Note: the PDK is modified. The flow below ran on IHP SG13G2 with a modified .lib file, in which the cells' delays, pin capacitances and power were randomly rescaled. The results are therefore not those of the original IHP SG13G2. The other PDK files (.lef, .gds, wire RC) are unchanged.

## config.mk

```make
export PLATFORM = ihp-sg13g2
export DESIGN_NAME = riscv_ifu_flat
export DESIGN_NICKNAME = d
export VERILOG_FILES = /design/src/rtl/riscv_ifu_pkg.sv /design/src/rtl/riscv_ifu_if.sv /design/src/rtl/riscv_ifu_fifo.sv /design/src/rtl/riscv_ifu.sv /design/src/flat_wrapper.sv
export SDC_FILE = /design/constraint.sdc
export NUM_CORES = 1
export LEC_CHECK = 0
export BUFFER_PORTS_ARGS = -buffer_cell sg13g2_buf_2
export CAP_MARGIN = 15
export CORE_AREA = 18 18 209 212
export CTS_BUF_LIST = sg13g2_buf_16
export CTS_CLUSTER_SIZE = 4
export DETAILED_ROUTE_END_ITERATION = 8
export DIE_AREA = 0 0 227 230
export LIB_FILES = /design/modified/sg13g2_stdcell_typ_1p20V_25C.lib
export PLACE_DENSITY = 0.8
export SLEW_MARGIN = 30
export SYNTH_ARGS = -nofsm -noshare
export SYNTH_HDL_FRONTEND = slang
export SYNTH_HIERARCHICAL = 1
export SYNTH_SLANG_ARGS = --single-unit
export TNS_END_PERCENT = 5
```

## constraint.sdc

```tcl
create_clock -name clock -period 2 [get_ports clock]
set_input_delay 0.2 -clock clock [delete_from_list [all_inputs] [get_ports clock]]
set_output_delay 0.2 -clock clock [all_outputs]
set_load 0.05 [all_outputs]
```

## src/rtl/riscv_ifu_pkg.sv

```systemverilog
// Shared types and constants for the instruction fetch unit.
//   ifu_entry_t    : one buffered instruction (fetch PC + instruction word)
//   ifu_state_e    : fetch FSM state (IFU_IDLE, IFU_RUN)
//   IFU_RESET_ADDR : default first fetch address after reset
package riscv_ifu_pkg;

  localparam logic [31:0] IFU_RESET_ADDR = 32'h0000_0000;

  typedef struct packed {
    logic [31:0] addr;
    logic [31:0] data;
  } ifu_entry_t;

  typedef enum logic {
    IFU_IDLE = 1'b0,
    IFU_RUN  = 1'b1
  } ifu_state_e;

endpackage

```

## src/rtl/riscv_ifu_if.sv

```systemverilog
// Bus bundle for the fetch unit: instruction memory request/response channel
// and the IFU->IDU instruction channel.
//   master : the fetch unit (drives imem requests and the IDU instruction channel)
//   slave  : the environment (memory + decode stage)
interface riscv_ifu_if;

  logic        imem_req_vld;
  logic        imem_req_rdy;
  logic [31:0] imem_req_addr;
  logic        imem_rsp_vld;
  logic [31:0] imem_rsp_data;
  logic        ifu_vld;
  logic        ifu_rdy;
  logic [31:0] ifu_addr;
  logic [31:0] ifu_data;

  modport master (
    output imem_req_vld, imem_req_addr, ifu_vld, ifu_addr, ifu_data,
    input  imem_req_rdy, imem_rsp_vld, imem_rsp_data, ifu_rdy
  );

  modport slave (
    input  imem_req_vld, imem_req_addr, ifu_vld, ifu_addr, ifu_data,
    output imem_req_rdy, imem_rsp_vld, imem_rsp_data, ifu_rdy
  );

endinterface

```

## src/rtl/riscv_ifu_fifo.sv

```systemverilog
// Synchronous instruction buffer of ifu_entry_t.
//   clock, reset : clock, asynchronous active-low reset
//   push/push_data : write an entry (ignored when full unless popping the same cycle)
//   pop          : remove the head entry (ignored when empty)
//   flush        : empty the buffer; wins over push
//   head         : current head entry (storage is reset, so never X)
//   count/full/empty : occupancy status
module riscv_ifu_fifo
  import riscv_ifu_pkg::*;
#(
  parameter int unsigned DEPTH = 2
) (
  input  logic                         clock,
  input  logic                         reset,
  input  logic                         push,
  input  ifu_entry_t                   push_data,
  input  logic                         pop,
  input  logic                         flush,
  output ifu_entry_t                   head,
  output logic [$clog2(DEPTH+1)-1:0]   count,
  output logic                         full,
  output logic                         empty
);

  localparam int unsigned AW = (DEPTH > 1) ? $clog2(DEPTH) : 1;
  localparam int unsigned CW = $clog2(DEPTH + 1);

  ifu_entry_t      mem [DEPTH];
  logic [AW-1:0]   wr_ptr;
  logic [AW-1:0]   rd_ptr;
  logic [CW-1:0]   cnt;
  logic            do_push;
  logic            do_pop;

  assign full    = (cnt == CW'(DEPTH));
  assign empty   = (cnt == '0);
  assign count   = cnt;
  assign head    = mem[rd_ptr];
  assign do_pop  = pop & ~empty;
  assign do_push = push & ~flush & (~full | do_pop);

  always_ff @(posedge clock or negedge reset) begin
    if (!reset) begin
      wr_ptr <= '0;
      rd_ptr <= '0;
      cnt    <= '0;
    end else if (flush) begin
      wr_ptr <= '0;
      rd_ptr <= '0;
      cnt    <= '0;
    end else begin
      if (do_push) wr_ptr <= wr_ptr + AW'(1);
      if (do_pop)  rd_ptr <= rd_ptr + AW'(1);
      if (do_push && !do_pop)      cnt <= cnt + CW'(1);
      else if (!do_push && do_pop) cnt <= cnt - CW'(1);
    end
  end

  always_ff @(posedge clock or negedge reset) begin
    if (!reset) begin
      for (int unsigned i = 0; i < DEPTH; i++) mem[i] <= '0;
    end else if (do_push) begin
      mem[wr_ptr] <= push_data;
    end
  end

endmodule

```

## src/rtl/riscv_ifu.sv

```systemverilog
// Instruction fetch unit: keeps the fetch PC, issues in-order word fetches,
// buffers responses and presents them to the decode stage.
//   clock, reset  : clock, asynchronous active-low reset
//   fetch_en      : allow issuing new fetch requests
//   redirect_vld  : one-cycle pulse restarting fetch at redirect_addr (low 2 bits ignored)
//   redirect_addr : new fetch PC
//   bus (master)  : imem request/response channel and IFU->IDU instruction channel
module riscv_ifu
  import riscv_ifu_pkg::*;
#(
  parameter logic [31:0] RESET_ADDR = IFU_RESET_ADDR,
  parameter int unsigned FIFO_DEPTH = 2,
  parameter int unsigned MAX_OUTST  = 2
) (
  input  logic        clock,
  input  logic        reset,
  input  logic        fetch_en,
  input  logic        redirect_vld,
  input  logic [31:0] redirect_addr,
  riscv_ifu_if.master bus
);

  localparam int unsigned   CW         = $clog2(FIFO_DEPTH + 1);
  localparam logic [CW:0]   DEPTH_LIM  = (CW+1)'(FIFO_DEPTH);
  localparam logic [CW-1:0] OUTST_LIM  = CW'(MAX_OUTST);
  localparam logic [31:0]   ALIGN_MASK = 32'hFFFF_FFFC;

  ifu_state_e    state_q;
  ifu_state_e    state_d;
  logic [31:0]   pc_q;
  logic [31:0]   addr_q;
  logic [CW-1:0] inflight_q;
  logic [CW-1:0] inflight_nxt;
  logic [CW-1:0] drop_q;

  logic          req_vld;
  logic          req_hs;
  logic          rsp_keep;
  logic          fifo_push;
  logic          fifo_pop;
  logic          fifo_full;
  logic          fifo_empty;
  logic [CW-1:0] fifo_count;
  ifu_entry_t    fifo_head;
  ifu_entry_t    fifo_wdata;
  logic [31:0]   redirect_pc;

  assign redirect_pc = redirect_addr & ALIGN_MASK;

  // Next state plus request issue. A request is only issued when every
  // outstanding response is guaranteed a buffer slot.
  always_comb begin
    state_d = state_q;
    req_vld = 1'b0;
    unique case (state_q)
      IFU_IDLE: if (fetch_en)  state_d = IFU_RUN;
      IFU_RUN: begin
        if (!fetch_en) state_d = IFU_IDLE;
        req_vld = ~redirect_vld
                & (({1'b0, inflight_q} + {1'b0, fifo_count}) < DEPTH_LIM)
                & (inflight_q < OUTST_LIM);
      end
      default: state_d = IFU_IDLE;
    endcase
  end

  assign req_hs = req_vld & bus.imem_req_rdy;

  always_comb begin
    inflight_nxt = inflight_q;
    if (req_hs && !bus.imem_rsp_vld)      inflight_nxt = inflight_q + CW'(1);
    else if (!req_hs && bus.imem_rsp_vld) inflight_nxt = inflight_q - CW'(1);
  end

  // A response arriving with a redirect belongs to the old stream and is dropped.
  assign rsp_keep   = bus.imem_rsp_vld & (drop_q == '0) & ~redirect_vld;
  assign fifo_pop   = bus.ifu_vld & bus.ifu_rdy;
  // The credit rule already reserves a slot; the full term only keeps the
  // buffer and addr_q consistent should that ever be violated.
  assign fifo_push  = rsp_keep & (~fifo_full | fifo_pop);
  assign fifo_wdata = '{addr: addr_q, data: bus.imem_rsp_data};

  always_ff @(posedge clock or negedge reset) begin
    if (!reset) begin
      state_q    <= IFU_IDLE;
      pc_q       <= RESET_ADDR;
      addr_q     <= RESET_ADDR;
      inflight_q <= '0;
      drop_q     <= '0;
    end else begin
      state_q    <= state_d;
      inflight_q <= inflight_nxt;
      if (redirect_vld) begin
        pc_q   <= redirect_pc;
        addr_q <= redirect_pc;
        // Everything still outstanding after this cycle is stale; this
        // already includes whatever remained of an earlier drop count.
        drop_q <= inflight_nxt;
      end else begin
        if (req_hs)    pc_q   <= pc_q + 32'd4;
        if (fifo_push) addr_q <= addr_q + 32'd4;
        if (bus.imem_rsp_vld && drop_q != '0) drop_q <= drop_q - CW'(1);
      end
    end
  end

  riscv_ifu_fifo #(
    .DEPTH (FIFO_DEPTH)
  ) u_fifo (
    .clock     (clock),
    .reset     (reset),
    .push      (fifo_push),
    .push_data (fifo_wdata),
    .pop       (fifo_pop),
    .flush     (redirect_vld),
    .head      (fifo_head),
    .count     (fifo_count),
    .full      (fifo_full),
    .empty     (fifo_empty)
  );

  assign bus.imem_req_vld  = req_vld;
  assign bus.imem_req_addr = pc_q;
  assign bus.ifu_vld       = ~fifo_empty;
  assign bus.ifu_addr      = fifo_head.addr;
  assign bus.ifu_data      = fifo_head.data;

endmodule
```

## src/flat_wrapper.sv

```systemverilog
// flat-port wrapper written by rule: the top's interface ports become plain ports
module riscv_ifu_flat import riscv_ifu_pkg::*;
#(
  parameter logic [31:0] RESET_ADDR = IFU_RESET_ADDR,
  parameter int unsigned FIFO_DEPTH = 2,
  parameter int unsigned MAX_OUTST  = 2
)
  (clock, reset, fetch_en, redirect_vld, redirect_addr, bus_imem_req_vld, bus_imem_req_addr, bus_ifu_vld, bus_ifu_addr, bus_ifu_data, bus_imem_req_rdy, bus_imem_rsp_vld, bus_imem_rsp_data, bus_ifu_rdy);
  riscv_ifu_if bus_i ();
  input  logic clock;
  input  logic reset;
  input  logic fetch_en;
  input  logic redirect_vld;
  input  logic [31:0] redirect_addr;
  output wire logic [$bits(bus_i.imem_req_vld)-1:0] bus_imem_req_vld;
  output wire logic [$bits(bus_i.imem_req_addr)-1:0] bus_imem_req_addr;
  output wire logic [$bits(bus_i.ifu_vld)-1:0] bus_ifu_vld;
  output wire logic [$bits(bus_i.ifu_addr)-1:0] bus_ifu_addr;
  output wire logic [$bits(bus_i.ifu_data)-1:0] bus_ifu_data;
  input wire logic [$bits(bus_i.imem_req_rdy)-1:0] bus_imem_req_rdy;
  input wire logic [$bits(bus_i.imem_rsp_vld)-1:0] bus_imem_rsp_vld;
  input wire logic [$bits(bus_i.imem_rsp_data)-1:0] bus_imem_rsp_data;
  input wire logic [$bits(bus_i.ifu_rdy)-1:0] bus_ifu_rdy;
  assign bus_imem_req_vld = bus_i.imem_req_vld;
  assign bus_imem_req_addr = bus_i.imem_req_addr;
  assign bus_ifu_vld = bus_i.ifu_vld;
  assign bus_ifu_addr = bus_i.ifu_addr;
  assign bus_ifu_data = bus_i.ifu_data;
  assign bus_i.imem_req_rdy = bus_imem_req_rdy;
  assign bus_i.imem_rsp_vld = bus_imem_rsp_vld;
  assign bus_i.imem_rsp_data = bus_imem_rsp_data;
  assign bus_i.ifu_rdy = bus_ifu_rdy;
  riscv_ifu #(.RESET_ADDR(RESET_ADDR), .FIFO_DEPTH(FIFO_DEPTH), .MAX_OUTST(MAX_OUTST)) u_core (.clock(clock), .reset(reset), .fetch_en(fetch_en), .redirect_vld(redirect_vld), .redirect_addr(redirect_addr), .bus(bus_i));
endmodule
```

## ihp-sg13g2_excerpts/config.mk

```make
# From ihp-sg13g2/config.mk (excerpt)
# A value set with ?= is a default, which the design's own settings replace.
export DONT_USE_CELLS += \
sg13g2_lgcp_1 \
sg13g2_sighold \
sg13g2_slgcp_1 \
sg13g2_dfrbp_2
export CORE_MARGIN ?= 17.5
export PLACE_DENSITY ?= 0.65
export MIN_ROUTING_LAYER    ?= Metal2
export MAX_ROUTING_LAYER    ?= Metal5
```

## ihp-sg13g2_excerpts/tech.lef

```lef
# From ihp-sg13g2/lef/sg13g2_tech.lef (excerpt)
LAYER Metal1
  TYPE ROUTING ;
  DIRECTION HORIZONTAL ;
  PITCH 0.42 ;
  WIDTH 0.16 ;
END Metal1
LAYER Metal2
  TYPE ROUTING ;
  DIRECTION VERTICAL ;
  PITCH 0.48 ;
  WIDTH 0.20 ;
END Metal2
LAYER Metal3
  TYPE ROUTING ;
  DIRECTION HORIZONTAL ;
  PITCH 0.42 ;
  WIDTH 0.20 ;
END Metal3
LAYER Metal4
  TYPE ROUTING ;
  DIRECTION VERTICAL ;
  PITCH 0.48 ;
  WIDTH 0.20 ;
END Metal4
LAYER Metal5
  TYPE ROUTING ;
  DIRECTION HORIZONTAL ;
  PITCH 0.42 ;
  WIDTH 0.20 ;
END Metal5
# From ihp-sg13g2/lef/sg13g2_stdcell.lef (excerpt)
SITE CoreSite
  CLASS CORE ;
  SIZE 0.48 BY 3.78 ;
END CoreSite
```

## ihp-sg13g2_excerpts/setRC.tcl

```tcl
# From ihp-sg13g2/setRC.tcl (excerpt)
# Resistance in kohm and capacitance in pF, per um of wire. Final timing uses extracted values instead.
set_layer_rc -layer Metal2 -resistance 2.53519E-03 -capacitance 1.69121E-04
set_layer_rc -layer Metal3 -resistance 1.54329E-03 -capacitance 1.82832E-04
set_layer_rc -layer Metal4 -resistance 6.31424E-04 -capacitance 1.66454E-04
set_layer_rc -layer Metal5 -resistance 6.84051E-04 -capacitance 8.57431E-05
set_wire_rc -signal -resistance 2.07259E-03 -capacitance 1.73072E-04
set_wire_rc -clock -resistance 2.48603E-03 -capacitance 1.44812E-04
```

## ihp-sg13g2_excerpts/modified/cells.lib

```liberty
/* modified .lib: these are not the original PDK's values */
/* An excerpt, not the whole library; the values are the modified ones that the flow read. Cells:
   for some kinds of gate, the type with the most instances after synthesis of the first run. Some
   cells of the worst setup path after synthesis of the first run are included. Some of that path's
   arcs have their delay table, with only the index points near the path's slews and loads. Where
   several tables fit an arc's edges, the slowest sets its delay; tables that set no delay on this
   path are left out. Further tables are examples, with their first few index points only. Other
   cells, attributes and tables are omitted. */
/* /design/modified/sg13g2_stdcell_typ_1p20V_25C.lib (modified) */
library (sg13g2_stdcell_typ_1p20V_25C) {
  delay_model : table_lookup;
  capacitive_load_unit (1,pf);
  leakage_power_unit : "1pW";
  time_unit : "1ns";
  voltage_unit : "1V";
  nom_voltage : 1.2;
  power_lut_template (POWER_7x7ds1) {
    variable_1 : input_transition_time;
    variable_2 : total_output_net_capacitance;
  }
  lu_table_template (TIMING_DELAY_7x7ds1) {
    variable_1 : input_net_transition;
    variable_2 : total_output_net_capacitance;
  }
  power_lut_template (passive_POWER_7x1ds1) {
    variable_1 : input_transition_time;
  }
  cell (sg13g2_a22oi_1) {
    area : 10.8486;
    cell_leakage_power : 245.791;
    pin (Y) {
      direction : "output";
      function : "!((A1*A2)+(B1*B2))";
      timing () {
        related_pin : "A1";
        timing_sense : negative_unate;
        timing_type : combinational;
        cell_rise (TIMING_DELAY_7x7ds1) {
          index_1 ("0.0186, 0.0966, 0.174");
          index_2 ("0.001, 0.0234");
          values ( \
            "0.0589421, 0.202249", \
            "0.0894105, 0.238553", \
            "0.107529, 0.268771" \
          );
        }
      }
    }
    pin (A1) {
      direction : "input";
      capacitance : 0.00310361;
    }
    pin (A2) {
      direction : "input";
      capacitance : 0.00309569;
    }
    pin (B1) {
      direction : "input";
      capacitance : 0.00303787;
    }
    pin (B2) {
      direction : "input";
      capacitance : 0.00301539;
    }
  }
  cell (sg13g2_and2_1) {
    area : 9.072;
    cell_leakage_power : 225.68;
    pin (X) {
      direction : "output";
      function : "(A*B)";
      timing () {
        related_pin : "A";
        timing_sense : positive_unate;
        timing_type : combinational;
        cell_rise (TIMING_DELAY_7x7ds1) {
          index_1 ("0.0186, 0.0966, 0.174");
          index_2 ("0.001, 0.0234");
          values ( \
            "0.0822089, 0.167502", \
            "0.122124, 0.208624", \
            "0.148318, 0.235842" \
          );
        }
      }
    }
    pin (A) {
      direction : "input";
      capacitance : 0.00236458;
    }
    pin (B) {
      direction : "input";
      capacitance : 0.00235859;
    }
  }
  cell (sg13g2_buf_1) {
    area : 7.2576;
    cell_leakage_power : 294.546;
    pin (X) {
      direction : "output";
      function : "A";
    }
    pin (A) {
      direction : "input";
      capacitance : 0.00185598;
    }
  }
  cell (sg13g2_buf_4) {
    area : 14.5152;
    pin (X) {
      direction : "output";
      function : "A";
      timing () {
        related_pin : "A";
        timing_sense : positive_unate;
        timing_type : combinational;
        cell_fall (TIMING_DELAY_7x7ds1) {
          index_1 ("0.0186, 0.0966");
          index_2 ("0.001, 0.0936, 0.156");
          values ( \
            "0.0555757, 0.112715, 0.144233", \
            "0.0888621, 0.146899, 0.178556" \
          );
        }
      }
    }
    pin (A) {
      direction : "input";
      capacitance : 0.00303576;
    }
  }
  cell (sg13g2_dfrbpq_1) {
    area : 48.9888;
    cell_leakage_power : 1449.87;
    pin (Q) {
      direction : "output";
      function : "IQ";
      timing () {
        related_pin : "CLK";
        timing_sense : non_unate;
        timing_type : rising_edge;
        cell_rise (TIMING_DELAY_7x7ds1) {
          index_1 ("0.0186, 0.0966");
          index_2 ("0.0234, 0.039, 0.0648");
          values ( \
            "0.305747, 0.365523, 0.464704", \
            "0.358389, 0.418325, 0.517011" \
          );
        }
      }
    }
    pin (CLK) {
      direction : "input";
      capacitance : 0.00290816;
      internal_power () {
        rise_power (passive_POWER_7x1ds1) {
          index_1 ("0.0186, 0.0966");
          values ( \
            "0.00817463, 0.00788877" \
          );
        }
      }
    }
    pin (D) {
      direction : "input";
      capacitance : 0.0014906;
    }
    pin (RESET_B) {
      direction : "input";
      capacitance : 0.00534099;
    }
    ff (IQ,IQN) {
      clear : "RESET_B'";
      clocked_on : "CLK";
      next_state : "D";
    }
  }
  cell (sg13g2_inv_1) {
    area : 5.4432;
    cell_leakage_power : 83.7943;
    pin (Y) {
      direction : "output";
      function : "!(A)";
      timing () {
        related_pin : "A";
        timing_sense : negative_unate;
        timing_type : combinational;
        cell_rise (TIMING_DELAY_7x7ds1) {
          index_1 ("0.0186, 0.0966, 0.174");
          index_2 ("0.001, 0.0234, 0.039");
          values ( \
            "0.0326979, 0.134986, 0.203738", \
            "0.0633351, 0.202533, 0.274024", \
            "0.0786403, 0.256038, 0.335867" \
          );
        }
      }
    }
    pin (A) {
      direction : "input";
      capacitance : 0.00226529;
    }
  }
  cell (sg13g2_mux2_1) {
    area : 18.144;
    cell_leakage_power : 571.506;
    pin (X) {
      direction : "output";
      function : "(!S*A0)+(S*A1)";
      timing () {
        related_pin : "S";
        timing_sense : negative_unate;
        timing_type : combinational;
        when : "(A0 * !A1)";
        cell_fall (TIMING_DELAY_7x7ds1) {
          index_1 ("0.174, 0.3294");
          index_2 ("0.001, 0.0234");
          values ( \
            "0.280236, 0.375772", \
            "0.324484, 0.420156" \
          );
        }
      }
      internal_power () {
        related_pin : "S";
        rise_power (POWER_7x7ds1) {
          index_1 ("0.0186, 0.0966, 0.174");
          index_2 ("0.001, 0.0234, 0.039");
          values ( \
            "0.00671681, 0.00699845, 0.0070188", \
            "0.00664922, 0.00691658, 0.0069598", \
            "0.00662613, 0.0068411, 0.00688668" \
          );
        }
      }
    }
    pin (A0) {
      direction : "input";
      capacitance : 0.00247469;
    }
    pin (A1) {
      direction : "input";
      capacitance : 0.0025673;
    }
    pin (S) {
      direction : "input";
      capacitance : 0.00449478;
    }
  }
  cell (sg13g2_nand2_1) {
    area : 7.2576;
    cell_leakage_power : 186.052;
    pin (Y) {
      direction : "output";
      function : "!(A*B)";
      internal_power () {
        related_pin : "B";
        rise_power (POWER_7x7ds1) {
          index_1 ("0.0186, 0.0966, 0.174");
          index_2 ("0.001, 0.0234");
          values ( \
            "0.00178388, 0.0019188", \
            "0.00164437, 0.00179431", \
            "0.00175076, 0.00173792" \
          );
        }
      }
    }
    pin (A) {
      direction : "input";
      capacitance : 0.00297251;
    }
    pin (B) {
      direction : "input";
      capacitance : 0.00306746;
    }
  }
  cell (sg13g2_nand4_1) {
    area : 10.8864;
    pin (Y) {
      direction : "output";
      function : "!(A*B*C*D)";
      timing () {
        related_pin : "A";
        timing_sense : negative_unate;
        timing_type : combinational;
        cell_fall (TIMING_DELAY_7x7ds1) {
          index_1 ("0.0186, 0.0966, 0.174");
          index_2 ("0.001, 0.0234");
          values ( \
            "0.0605707, 0.250383", \
            "0.0882808, 0.285671", \
            "0.107805, 0.32091" \
          );
        }
      }
    }
    pin (A) {
      direction : "input";
      capacitance : 0.00295716;
    }
    pin (B) {
      direction : "input";
      capacitance : 0.00310065;
    }
    pin (C) {
      direction : "input";
      capacitance : 0.00311994;
    }
    pin (D) {
      direction : "input";
      capacitance : 0.00308932;
    }
  }
  cell (sg13g2_nor2_1) {
    area : 7.2576;
    cell_leakage_power : 174.139;
    pin (Y) {
      direction : "output";
      function : "!(A+B)";
    }
    pin (A) {
      direction : "input";
      capacitance : 0.00234132;
    }
    pin (B) {
      direction : "input";
      capacitance : 0.00224768;
    }
  }
  cell (sg13g2_nor4_2) {
    area : 21.7728;
    pin (Y) {
      direction : "output";
      function : "!(A+B+C+D)";
      timing () {
        related_pin : "B";
        timing_sense : negative_unate;
        timing_type : combinational;
        cell_rise (TIMING_DELAY_7x7ds1) {
          index_1 ("0.0186, 0.0966, 0.174");
          index_2 ("0.001, 0.0468");
          values ( \
            "0.126618, 0.453639", \
            "0.156809, 0.485411", \
            "0.176458, 0.510679" \
          );
        }
      }
    }
    pin (A) {
      direction : "input";
      capacitance : 0.00443434;
    }
    pin (B) {
      direction : "input";
      capacitance : 0.00440221;
    }
    pin (C) {
      direction : "input";
      capacitance : 0.00436749;
    }
    pin (D) {
      direction : "input";
      capacitance : 0.00426116;
    }
  }
  cell (sg13g2_o21ai_1) {
    area : 9.072;
    cell_leakage_power : 365.99;
    pin (Y) {
      direction : "output";
      function : "!((A1+A2)*B1)";
      timing () {
        related_pin : "A2";
        timing_sense : negative_unate;
        timing_type : combinational;
        cell_rise (TIMING_DELAY_7x7ds1) {
          index_1 ("0.0186, 0.0966");
          index_2 ("0.001, 0.0234");
          values ( \
            "0.0941589, 0.348346", \
            "0.141515, 0.405707" \
          );
        }
      }
    }
    pin (A1) {
      direction : "input";
      capacitance : 0.00296696;
    }
    pin (A2) {
      direction : "input";
      capacitance : 0.00293973;
    }
    pin (B1) {
      direction : "input";
      capacitance : 0.00282447;
    }
  }
  cell (sg13g2_or3_1) {
    area : 12.7008;
    pin (X) {
      direction : "output";
      function : "(A+B+C)";
      timing () {
        related_pin : "B";
        timing_sense : positive_unate;
        timing_type : combinational;
        cell_fall (TIMING_DELAY_7x7ds1) {
          index_1 ("0.174, 0.3294, 0.6408");
          index_2 ("0.001, 0.0234, 0.039");
          values ( \
            "0.212603, 0.304807, 0.351006", \
            "0.250975, 0.347172, 0.393974", \
            "0.303943, 0.408278, 0.456568" \
          );
        }
      }
    }
    pin (A) {
      direction : "input";
      capacitance : 0.00238669;
    }
    pin (B) {
      direction : "input";
      capacitance : 0.00232542;
    }
    pin (C) {
      direction : "input";
      capacitance : 0.00221083;
    }
  }
  cell (sg13g2_or4_1) {
    area : 14.5152;
    cell_leakage_power : 183.681;
    pin (X) {
      direction : "output";
      function : "(A+B+C+D)";
    }
    pin (A) {
      direction : "input";
      capacitance : 0.00238082;
    }
    pin (B) {
      direction : "input";
      capacitance : 0.00229738;
    }
    pin (C) {
      direction : "input";
      capacitance : 0.00226724;
    }
    pin (D) {
      direction : "input";
      capacitance : 0.00219171;
    }
  }
  cell (sg13g2_tielo) {
    area : 7.2576;
    cell_leakage_power : 167.759;
    pin (L_LO) {
      direction : "output";
      function : "0";
    }
  }
  cell (sg13g2_xor2_1) {
    area : 14.5152;
    cell_leakage_power : 523.032;
    pin (X) {
      direction : "output";
      function : "(A^B)";
      timing () {
        related_pin : "A";
        timing_sense : non_unate;
        timing_type : combinational;
        cell_rise (TIMING_DELAY_7x7ds1) {
          index_1 ("0.0186, 0.0966");
          index_2 ("0.001, 0.0234, 0.039");
          values ( \
            "0.0675351, 0.219267, 0.323188", \
            "0.100441, 0.257332, 0.361591" \
          );
        }
      }
    }
    pin (A) {
      direction : "input";
      capacitance : 0.00459622;
    }
    pin (B) {
      direction : "input";
      capacitance : 0.00410849;
    }
  }
}
```

The following results are with the modified .lib, not the original.
## Yosys cells after proc, flatten, opt, wreduce, memory -nomap -nowiden

Cells that the tools add are included.
W data, S select, Z words.

- Add/subtract/negate cells: 10
- Order comparisons: 5
- Reduce and logical (&&, ||, !) cells: 19
- Equal/unequal tests: 1
- Bitwise logic cells: 17
- Muxes and demuxes: 23

Operators by type and width:

| kind | number |
|---|---|
| $mux W64 | 4 |
| $bwmux W128 | 1 |
| $mux W32 | 4 |
| $add A32 B3 Y32 const B | 2 |
| $demux W64 S1 | 1 |
| $mux W2 | 7 |
| $reduce_bool A2 Y1 | 6 |
| $and A1 B1 Y1 | 10 |
| $logic_and A1 B1 Y1 | 6 |
| $mux W1 | 6 |
| $sub A2 B1 Y2 const B | 3 |
| $add A2 B1 Y2 const B | 2 |
| $ge A2 B2 Y1 const B | 2 |
| $logic_not A1 Y1 | 4 |
| $logic_not A2 Y1 | 2 |
| $not A1 Y2 | 2 |
| $add A2 B2 Y3 | 1 |
| $lt A3 B2 Y1 const B | 1 |
| $not A1 Y1 | 3 |
| $reduce_bool A3 Y1 | 1 |
| $add A1 B1 Y1 const B | 2 |
| $eq A2 B2 Y1 const B | 1 |
| $lt A2 B1 Y1 const B | 1 |
| $lt A2 B2 Y1 const B | 1 |
| $or A1 B1 Y1 | 2 |

- Bits in registers: 201
- Bits of input ports: 71
- Logic and storage cells: 87
- Output and inout port bits: 98

## Logic depth before layout (Yosys ltp)

Gate-level depths: netlist of the first run.

- Word-level depth: 12
- Mapped depth: 13
- Mapped depth without buffers: 8

## Hierarchy

Netlist of the first run, hierarchy kept.

By module, submodules not included:

| module | instances | cells an instance | area each (um^2) | seq. area each (um^2) |
|---|---|---|---|---|
| riscv_ifu_fifo | 1 | 372 | 10567.1 | 6466.5 |
| riscv_ifu | 1 | 502 | 7470.9 | 3184.3 |

## Least setup slack after synthesis of the first run

OpenSTA, ideal clock, no wires.

- Path type: reg-to-reg
- Start point: register u_core.pc_q[9] (netlist: u_core/bus.imem_req_addr[9])
- End point: register u_core.pc_q[31] (netlist: u_core/bus.imem_req_addr[31])
- Setup slack: 153 ps
- Arrival: 1655 ps
- Period minus slack after synthesis: 1847 ps
- Stages on the path, launching flop included: 8
- Path buffers: 2
- Cells stage by stage: dfrbpq_1 > buf_8 > nand4_1 > or3_1 > buf_4 > nor4_2 > mux2_1 > o21ai_1

- Cells in the longest elaborated chain, start to end: 3

Ends and longest elaborated chain:

| item | RTL line | text |
|---|---|---|
| start, declared | riscv_ifu.sv:30 | `logic [31:0] pc_q;` |
| start signal, assigned | riscv_ifu.sv:94 | `pc_q <= redirect_pc;` |
| start signal, assigned | riscv_ifu.sv:100 | `if (req_hs) pc_q <= pc_q + 32'd4;` |
| $add A32 B3 Y32 | riscv_ifu.sv:100 |  |
| $mux W32 | riscv_ifu.sv:100 |  |
| $mux W32 | riscv_ifu.sv:93 | `if (redirect_vld) begin` |

Every way passes these cells. The select of a mux whose other input is x is not followed.
A chain may end at the register's enable or synchronous reset.

## Worst setup path in the final report of the first run

- Start point: register u_core.pc_q[3] (netlist: u_core/bus.imem_req_addr[3])
- End point: register u_core.pc_q[31] (netlist: u_core/bus.imem_req_addr[31])

The elaborated chain is that of the path after synthesis.

## Cells and area after synthesis of the first run, for the excerpt's cell types

Instances and area:

| cell | number | total area (um^2) |
|---|---|---|
| mux2_1 | 210 | 3810.2 |
| dfrbpq_1 | 197 | 9650.8 |
| nand2_1 | 55 | 399.2 |
| buf_1 | 43 | 312.1 |
| o21ai_1 | 41 | 372.0 |
| nor2_1 | 30 | 217.7 |
| nand4_1 | 26 | 283.0 |
| inv_1 | 25 | 136.1 |
| a22oi_1 | 21 | 227.8 |
| or4_1 | 14 | 203.2 |
| xor2_1 | 11 | 159.7 |
| and2_1 | 9 | 81.6 |
| or3_1 | 5 | 63.5 |
| nor4_2 | 3 | 65.3 |
| buf_4 | 3 | 43.5 |
| tielo | 1 | 7.3 |
| other types (18) | 180 | 2004.9 |
| all cells | 874 | 18038.0 |

## Cell delays on the worst setup path before layout of the first run

OpenSTA, ideal clock, no wires.

- Path type: reg-to-reg
- Launch clock arrival: 0.0000 ns

Arcs:

| cell | arc | transitions | input transition (ns) | load (pF) | arc delay (ns) |
|---|---|---|---|---|---|
| dfrbpq_1 | CLK->Q | rise->rise | 0.0000 | 0.0571 | 0.4228 |
| buf_8 | A->X | rise->rise | 0.3289 | 0.0168 | 0.1429 |
| nand4_1 | A->Y | rise->fall | 0.0327 | 0.0130 | 0.1681 |
| or3_1 | B->X | fall->fall | 0.2248 | 0.0029 | 0.2331 |
| buf_4 | A->X | fall->fall | 0.0448 | 0.0204 | 0.0788 |
| nor4_2 | B->Y | fall->rise | 0.0279 | 0.0103 | 0.1968 |
| mux2_1 | S->X | rise->fall | 0.1870 | 0.0028 | 0.2915 |
| o21ai_1 | A2->Y | fall->rise | 0.0543 | 0.0015 | 0.1214 |

- Arrival: 1.6553 ns
- Required time: 1.8078 ns
- Setup slack: 0.1525 ns

The following results are with the modified .lib, not the original.
==> results_dict.tcl, run 1 <==
set metrics [dict create \
    violations "max-fanout violations" \
    period_minus_slack_ns 1.906 \
    drive_gt1_share_pct 20.91 \
    cp-start-kind "flip-flop" \
    start_util_pct 49.10 \
    rr_startpoint "u_core/bus.imem_req_addr[3]$_DFFE_PN0P_" \
    clockRootBuffer "buf_16" \
    crit_arrival_ns 1.94 \
    crit_required_ns 2.03 \
    top_usage_layer "Metal2" \
    num_tap_cells 0 \
    dieArea_mm2 0.05221 \
    slew_viol_final 0 \
    die-height_um 230 \
    drc 0 \
    cts_buffer_depth 3 \
    cts_setup_buffers 0 \
    n_antenna_cell 0 \
    hold_class "input port to flip-flop" \
    synth_top_area_share_pct 53.50 \
    grt_start_max_net_pins 17 \
    netlist_top_cells_area "dfrbpq_1, mux2_1, nand2_1" \
    hpwl_um 27120 \
    criticalPathCategory "flip-flop to flip-flop" \
    finalPower_mw 12.38 \
    cts_tree "done" \
    numPortBuffers 164 \
    postSynthAreaPerCell_um2 20.64 \
    synth_top_area_cell "dfrbpq_1" \
    cts_hold_buffers 0 \
    rsz0062_at_grt "yes" \
    cts.sinks 197 \
    leakagePower_nw 3087 \
    ys_types 34 \
    coreArea_mm2 0.03674 \
    grtUsageTotal_pct 8.978 \
    antenna_found_initial 0 \
    synth_most_common_cell "mux2_1" \
    place_congestion 0.5283 \
    relSlewSlack_pct 87.43 \
    area_delta_synth_final_pct 22.40 \
    ys.flop_type "dfrbpq_1" \
    grt_use_metal4_pct 0.1024 \
    status "finished, violations left" \
    place_ws_ns 0.03994 \
    clock_latency_ns 0.24 \
    cap_violations 0 \
    cts_resized 0 \
    die_width_um 227 \
    peakVddDrop_mv 7.511 \
    setup_slack_ns 0.09378 \
    critPathLaunch "u_core/bus.imem_req_addr[3]$_DFFE_PN0P_" \
    drt-initial-drc-count 384 \
    synth_cells 874 \
    num_rows 51 \
    metal3_usage_pct 14.97 \
    overflow 0 \
    clk_pin_slew_worst_paths_ns 0.02 \
    crit_path_end_kind "flip-flop" \
    worstHoldStart "fetch_en" \
    netlist_area_mm2 0.01804 \
    h-tree-depth 5 \
    nFillCells 1762 \
    skew_ns 0.01059 \
    wl_per_cell_um 30.57 \
    wl_um 35530 \
    period_share_pct 95.31 \
    synth-seq-area-share_pct 53.50 \
    ys_top_cells_by_count "mux2_1, dfrbpq_1, nand2_1" \
    fmax_mhz 524.6 \
    ys_ff_latch 197 \
    cellPowerDensity_mw_per_mm2 560.5 \
    ant_nets 0 \
    io_pins 169 \
    critical_path.max_fanout 6 \
    numCtsBuffers 49 \
    dr.pass1.iters 4 \
    final_hold_viol_count 0 \
    synth-warning-count 5 \
    grt_pass1_vias 7741 \
    setup_violations 0 \
    drv_fanout 1 \
    grt_pass1_wl_um 54550 \
    worstMarginPinSlew_ns 0.3152 \
    grtUsagemetal2_pct 21.58 \
    vias_per_cell 6.335 \
    vias 7361 \
    finalNetCount 1230 \
]
[where the power goes]
| group | switching, mW | internal (mW) |
|---|---|---|
| clock | 1.28 | 2.35 |
| sequential | 0.476 | 5.19 |
| combinational | 2.03 | 1.04 |
| total | 3.79 | 8.59 |
[sequential cells by signal, summed over array words and instances, names as in the netlist]
name,flops
u_core/u_fifo/rd_ptr,1
u_core/drop_q,2
u_core/inflight_q,2
u_core/state_q,1
u_core/addr_q,30
u_core/u_fifo/mem,128
u_core/u_fifo/count,2
u_core/u_fifo/wr_ptr,1
u_core/bus.imem_req_addr,30
[final timing paths]
path                       slack [ns]                                       end  depth (start not counted)
hold reg to reg                  0.45         u_core/u_fifo/mem[40]$_DFFE_PN0P_                          1
setup reg to reg                 0.09  u_core/bus.imem_req_addr[31]$_DFFE_PN0P_                          5
min in group asynchronous        0.23             u_core/addr_q[23]$_DFFE_PN0P_                          1
setup / recovery                 0.09  u_core/bus.imem_req_addr[31]$_DFFE_PN0P_                          5
max in group asynchronous        1.06         u_core/u_fifo/mem[45]$_DFFE_PN0P_                          4
hold / removal                   0.07                  u_core/state_q$_DFF_PN0_                          1
[per-layer routing]
metal	wire length, µm	up-vias
Metal1	-	3862
Metal2	17960	3336
Metal3	16700	163
Metal4	862	0
Metal5	0	-
[cells in the final DEF (no fill, tap or decap)]
cell / count
mux2_1: 210
dfrbpq_1: 197
buf_2: 185
buf_1: 110
nand2_1: 55
buf_16: 49
o21ai_1: 41
nand3_1: 39
inv_1: 30
nor2_1: 30
nor2b_1: 26
nand4_1: 26
a22oi_1: 21
nand2b_1: 18
a21oi_1: 14
or4_1: 14
nor3_1: 13
nand3b_1: 12
xor2_1: 11
and2_1: 9
nor4_1: 8
a221oi_1: 6
tielo: 6
or2_1: 5
or3_1: 5
and4_1: 4
and3_1: 3
xnor2_1: 3
nor3_2: 3
nor4_2: 3
a21o_1: 3
nor2b_2: 1
or3_2: 1
nand2b_2: 1
[through the flow]
step / hold WS (ns) / instance area [µm²] / std cells / TNS, ns / utilization [%]
after global placement: 0.2999 / 19810 / 1108 / 0 / 53.93
final: 0.06516 / 22080 / 1162 / 0 / 60.10
after floorplan: 0.2445 / 18080 / 879 / 0 / -
after CTS: 0.05555 / 22060 / 1162 / 0 / 60.06
after global routing: 0.05351 / 22080 / 1162 / -0.05560 / 60.10
after detailed placement: 0.2993 / 19810 / 1108 / 0 / 53.93
[layout make-up]
class                      count  area (µm²)  share of cell area [%]
multi-input combinational    585        7523                   34.07
timing repair buffer         295        2477                   11.22
tie                            6       43.55                  0.1972
clock buffer                  49        2223                   10.07
sequential                   197        9651                   43.71
inverter                      25       136.1                  0.6163
clock inverter                 5       27.22                  0.1233
[worst max-delay path, cell delays in order, from the launching register on]
cell	delay, ns
dfrbpq_1	0.31
nand4_1	0.32
or2_1	0.28
nor4_2	0.32
mux2_1	0.33
o21ai_1	0.15
[cell families (layout without fill, tap and decap cells)]
| logic type | Yosys count | after routing | synth area share (%) |
|---|---|---|---|
| buffers and inverters | 91 | 374 | 4.778 |
| flip-flops | 197 | 197 | 53.50 |
| XOR/XNOR | 14 | 14 | 1.127 |
| AND/OR/NAND/NOR | 276 | 276 | 14.71 |
| other | 1 | 6 | 0.04024 |
| AO/OA/AOI/OAI | 85 | 85 | 4.723 |
| multiplexers | 210 | 210 | 21.12 |
Power figures use the tool's default switching activity.
==> run 2: changes to the inputs <==
- CTS_BUF_LIST: sg13g2_buf_16 -> sg13g2_buf_4 sg13g2_buf_8
- CTS_CLUSTER_DIAMETER: default -> 150
The following results are with the modified .lib, not the original.
==> results_dict.tcl, run 2 (synthesized netlist as in run 1, its figures left out) <==
set metrics [dict create \
    cts.sinks 197 \
    vias_per_cell 6.316 \
    dr.pass1.iters 4 \
    clockRootBuffer "buf_8" \
    worstMarginPinSlew_ns 0.3366 \
    coreArea_mm2 0.03674 \
    period_share_pct 92.39 \
    relSlewSlack_pct 86.57 \
    drive_gt1_share_pct 21.56 \
    grtUsageTotal_pct 8.732 \
    vias 7352 \
    grt_pass1_wl_um 53150 \
    worstHoldStart "fetch_en" \
    slew_viol_final 0 \
    crit_family "buffers and inverters" \
    path_cells "buf_1, nand2b_2, inv_1, nand2b_1, nand3b_1, inv_2, buf_1, and3_1, buf_2, buf_1, mux2_1" \
    die_width_um 227 \
    leakagePower_nw 3173 \
    crit_path_end_kind "flip-flop" \
    mostFrequentLayoutCell "mux2_1" \
    wl_per_cell_um 29.74 \
    largest_reg_flops 128 \
    critical_path.max_fanout 8 \
    crit_arrival_ns 1.92 \
    n_antenna_cell 0 \
    top_register "u_core/u_fifo/mem" \
    final_hold_viol_count 0 \
    placed_area_mm2 0.01981 \
    rr_startpoint "u_core/u_fifo/count[1]$_DFFE_PN0P_" \
    cellPowerDensity_mw_per_mm2 521.2 \
    skew_ns 0.005149 \
    cts_buffer_depth 3 \
    dieArea_mm2 0.05221 \
    multiInputGateArea_mm2 0.007530 \
    path_common_cell "buf_1" \
    regArea_mm2 0.009651 \
    cp-start-kind "flip-flop" \
    cp_num_buf_inv 6 \
    finalPower_mw 11.00 \
    numCtsBuffers 49 \
    drc 0 \
    cap_violations 0 \
    slowest_stage "mux2_1" \
    peakVddDrop_mv 10.62 \
    wl_metal2_um 17350 \
    ant_nets 0 \
    start_util_pct 49.10 \
    critPathLaunch "u_core/u_fifo/count[1]$_DFFE_PN0P_" \
    drv_fanout 1 \
    clock_latency_ns 0.25 \
    drt-initial-drc-count 303 \
    setup_slack_ns 0.1522 \
    route.metal3.wl_um 16580 \
    period_minus_slack_ns 1.848 \
    violations "max-fanout violations" \
    finalNetCount 1232 \
    clk_pin_slew_worst_paths_ns 0.03 \
    criticalPathCategory "flip-flop to flip-flop" \
    io_pins 169 \
    fmax_mhz 541.2 \
    num_rows 51 \
    grt_pass1_vias 7717 \
    overflow 0 \
    h-tree-depth 5 \
    antenna_found_initial 0 \
    nFillCells 1849 \
    final_area_mm2 0.02111 \
    cts_hold_buffers 0 \
    grt_start_max_net_pins 17 \
    hold_class "input port to flip-flop" \
    final_cell_mix "mux2_1, dfrbpq_1, buf_2, buf_1, nand2_1" \
    status "finished, violations left" \
    numPortBuffers 164 \
    wl_metal4_um 696 \
    place_congestion 0.5283 \
    wl_um 34620 \
    setup_violations 0 \
    route.top_layer_used "Metal4" \
    num_tap_cells 0 \
    cts_tree "done" \
    cpPeakStageDelay_ns 0.31 \
    crit_required_ns 2.07 \
    place_ws_ns 0.03994 \
    die-height_um 230 \
    hpwl_um 27120 \
    area_delta_synth_final_pct 17.03 \
]
run 2: path summary, 6_finish.rpt:
check / to / slack [ns] / cells after the start
worst max-delay path: u_core/u_fifo/mem[28]$_DFFE_PN0P_ / 0.15 / 11
worst min-delay path: u_core/state_q$_DFF_PN0_ / 0.04 / 1
worst max register to register: u_core/u_fifo/mem[28]$_DFFE_PN0P_ / 0.15 / 11
worst min register to register: u_core/u_fifo/mem[108]$_DFFE_PN0P_ / 0.45 / 1
max in group asynchronous: u_core/u_fifo/mem[109]$_DFFE_PN0P_ / 1.09 / 4
min in group asynchronous: u_core/addr_q[23]$_DFFE_PN0P_ / 0.22 / 1
run 2: report_power, final:
group | internal, mW | total (mW) | switching (mW)
Clock | 1.24 | 2.27 | 1.03
Combinational | 1.05 | 3.07 | 2.03
Sequential | 5.19 | 5.66 | 0.469
run 2: per-layer routing:
metal / global-route usage, % / up-vias
Metal1: - / 3863
Metal2: 20.32 / 3350
Metal3: 15.09 / 139
Metal4: 0.06826 / 0
Metal5: 0 / -
run 2: timing repair:
action | 4_1_cts | 5_1_grt
setup endpoints to repair | 0 | 88
resized for setup | 0 | 15
setup buffers | 0 | 2
run 2: metrics by stage:
stage | utilization [%] | cells | TNS, ns | hold slack (ns)
floorplan | - | 879 | 0 | 0.2445
global placement | 53.93 | 1108 | 0 | 0.2999
detailed placement | 53.93 | 1108 | 0 | 0.2993
CTS | 57.28 | 1162 | 0 | 0.01794
global route | 57.47 | 1164 | -0.003945 | 0.009633
finish | 57.47 | 1164 | 0 | 0.03868
run 2: cell type report:
type                       instances  area share [%]
inverter                          25          0.6532
timing repair buffer             297           11.94
tie                                6          0.2063
sequential                       197           45.72
multi-input combinational        585           35.67
clock buffer                      54           5.819
==> run 3: changes to the inputs <==
- BUFFER_PORTS_ARGS: -buffer_cell sg13g2_buf_2 -> -buffer_cell sg13g2_buf_4
The following results are with the modified .lib, not the original.
==> results_dict.tcl, run 3 (synthesized netlist as in run 1, its figures left out) <==
set metrics [dict create \
    final_cell_mix "mux2_1, dfrbpq_1, buf_4, buf_1, nand2_1" \
    grt_start_max_net_pins 17 \
    drt-initial-drc-count 477 \
    cp_num_buf_inv 5 \
    overflow 0 \
    slowest_stage "mux2_1" \
    grtUsageTotal_pct 8.919 \
    fmax_mhz 545.2 \
    peakVddDrop_mv 18.71 \
    whs_ns 0.04106 \
    setup_violations 0 \
    top_register "u_core/u_fifo/mem" \
    vias_per_cell 6.239 \
    violations "max-fanout violations" \
    wl_per_cell_um 29.82 \
    clockRootBuffer "buf_8" \
    multiInputGateArea_mm2 0.007519 \
    placed_area_mm2 0.02071 \
    critical_path.max_fanout 8 \
    regToRegEndpoint "u_core/u_fifo/mem[120]$_DFFE_PN0P_" \
    numCtsBuffers 49 \
    place_inst 1110 \
    drc 0 \
    n_antenna_cell 0 \
    grt_pass1_vias 7678 \
    largest_reg_flops 128 \
    period_minus_slack_ns 1.834 \
    crit_required_ns 2.07 \
    rr_startpoint "u_core/u_fifo/count[1]$_DFFE_PN0P_" \
    drv_fanout 1 \
    cpPeakStageDelay_ns 0.27 \
    clk_pin_slew_worst_paths_ns 0.03 \
    area_delta_synth_final_pct 21.80 \
    fin_cells 1165 \
    ant_nets 0 \
    skew_ns 0.005296 \
    nFillCells 1814 \
    criticalPathCategory "flip-flop to flip-flop" \
    coreArea_mm2 0.03674 \
    dr.pass1.iters 5 \
    place_congestion 0.5264 \
    critPathLaunch "u_core/u_fifo/count[1]$_DFFE_PN0P_" \
    slew_viol_final 0 \
    regArea_mm2 0.009651 \
    crit_path_end_kind "flip-flop" \
    cts_buffer_depth 3 \
    worstMarginPinSlew_ns 0.4164 \
    cts_tree "done" \
    cts_hold_buffers 0 \
    cap_violations 0 \
    mostFrequentLayoutCell "mux2_1" \
    relSlewSlack_pct 83.39 \
    wl_um 34750 \
    cts.sinks 197 \
    leakagePower_nw 3074 \
    cp-start-kind "flip-flop" \
    vias 7268 \
    drive_gt1_share_pct 21.03 \
    crit_cells 11 \
    path_cells "buf_1, nand2b_2, inv_1, nand2b_1, nand3b_1, inv_1, o21ai_1, nor3_2, buf_4, buf_2, mux2_1" \
    antenna_found_initial 0 \
    h-tree-depth 5 \
    grt_pass1_wl_um 53730 \
    final_area_mm2 0.02197 \
    numPortBuffers 164 \
    num_rows 51 \
    cellPowerDensity_mw_per_mm2 510.7 \
    dieArea_mm2 0.05221 \
    start_util_pct 49.10 \
    regToRegSetupSlack_ns 0.17 \
    die-height_um 230 \
    crit_end "u_core/u_fifo/mem[120]$_DFFE_PN0P_" \
    crit_arrival_ns 1.91 \
    crit_family "buffers and inverters" \
    die_width_um 227 \
    postLayoutCoreUtil_pct 59.81 \
    path_common_cell "inv_1" \
    period_share_pct 91.72 \
    clock_latency_ns 0.25 \
    num_tap_cells 0 \
    status "finished, violations left" \
    finalNetCount 1233 \
    hpwl_um 28040 \
    io_pins 169 \
    final_hold_viol_count 0 \
    rr_worst_depth 11 \
    hold_class "input port to flip-flop" \
]
==> run 3: cell count changes in the layout (fill, tap and decap cells not counted), moves of 2 or more <==
cell / before / now
buf_8: 51 / 49
buf_1: 112 / 115
buf_2: 183 / 18
nor2b_2: 3 / 0
nor2b_1: 24 / 27
buf_4: 5 / 170
==> run 3: worst min path at each step <==
stage | to | cells after the start | from
3_5_place_dp | u_core/state_q$_DFF_PN0_ | 1 | fetch_en
4_1_cts | u_core/state_q$_DFF_PN0_ | 1 | fetch_en
2_1_floorplan | u_core/state_q$_DFF_PN0_ | 0 | fetch_en
5_1_grt | u_core/state_q$_DFF_PN0_ | 1 | fetch_en
6_report | u_core/state_q$_DFF_PN0_ | 1 | fetch_en
3_3_place_gp | u_core/state_q$_DFF_PN0_ | 1 | fetch_en
==> run 3: through the flow <==
stage	power, mW	setup WS [ns]	TNS [ns]
detailed placement	9.017	-0.002874	-0.003959
floorplan	7.806	0.1525	0
CTS	11.32	0.06460	0
finish	11.22	0.1656	0
global placement	8.909	0.06977	0
global route	11.78	-0.0002489	-0.0002489
==> run 3: per-layer routing <==
layer | up-vias | GRT usage, % | routed length, µm
Metal2 | 3267 | 21.24 | 17260
Metal5 | - | 0 | 0
Metal4 | 0 | 0.008532 | 612
Metal3 | 138 | 15.09 | 16870
Metal1 | 3863 | - | -
==> run 3: layout make-up <==
class,instances,area share (%)
tie,6,0.1982
inverter,25,0.6194
sequential,197,43.93
multi-input combinational,585,34.22
clock buffer,54,5.591
timing repair buffer,298,15.44
==> run 3: repair_timing <==
action                     CTS  global route
setup endpoints to repair    0            82
gates resized for setup      0            10
setup buffers                0             1
==> run 3: worst register-to-register path, delay by kind of cell (launching register included) <==
kind	cells	stage delay [ns]
flip-flops	1	0.24
multiplexers	1	0.27
AND/OR/NAND/NOR	4	0.43
buffers and inverters	5	0.58
AO/OA/AOI/OAI	1	0.12
==> run 3: where the power goes <==
part / switching, mW / internal (mW)
registers: 0.465 / 5.19
clock network: 1.03 / 1.24
logic: 2.04 / 1.26
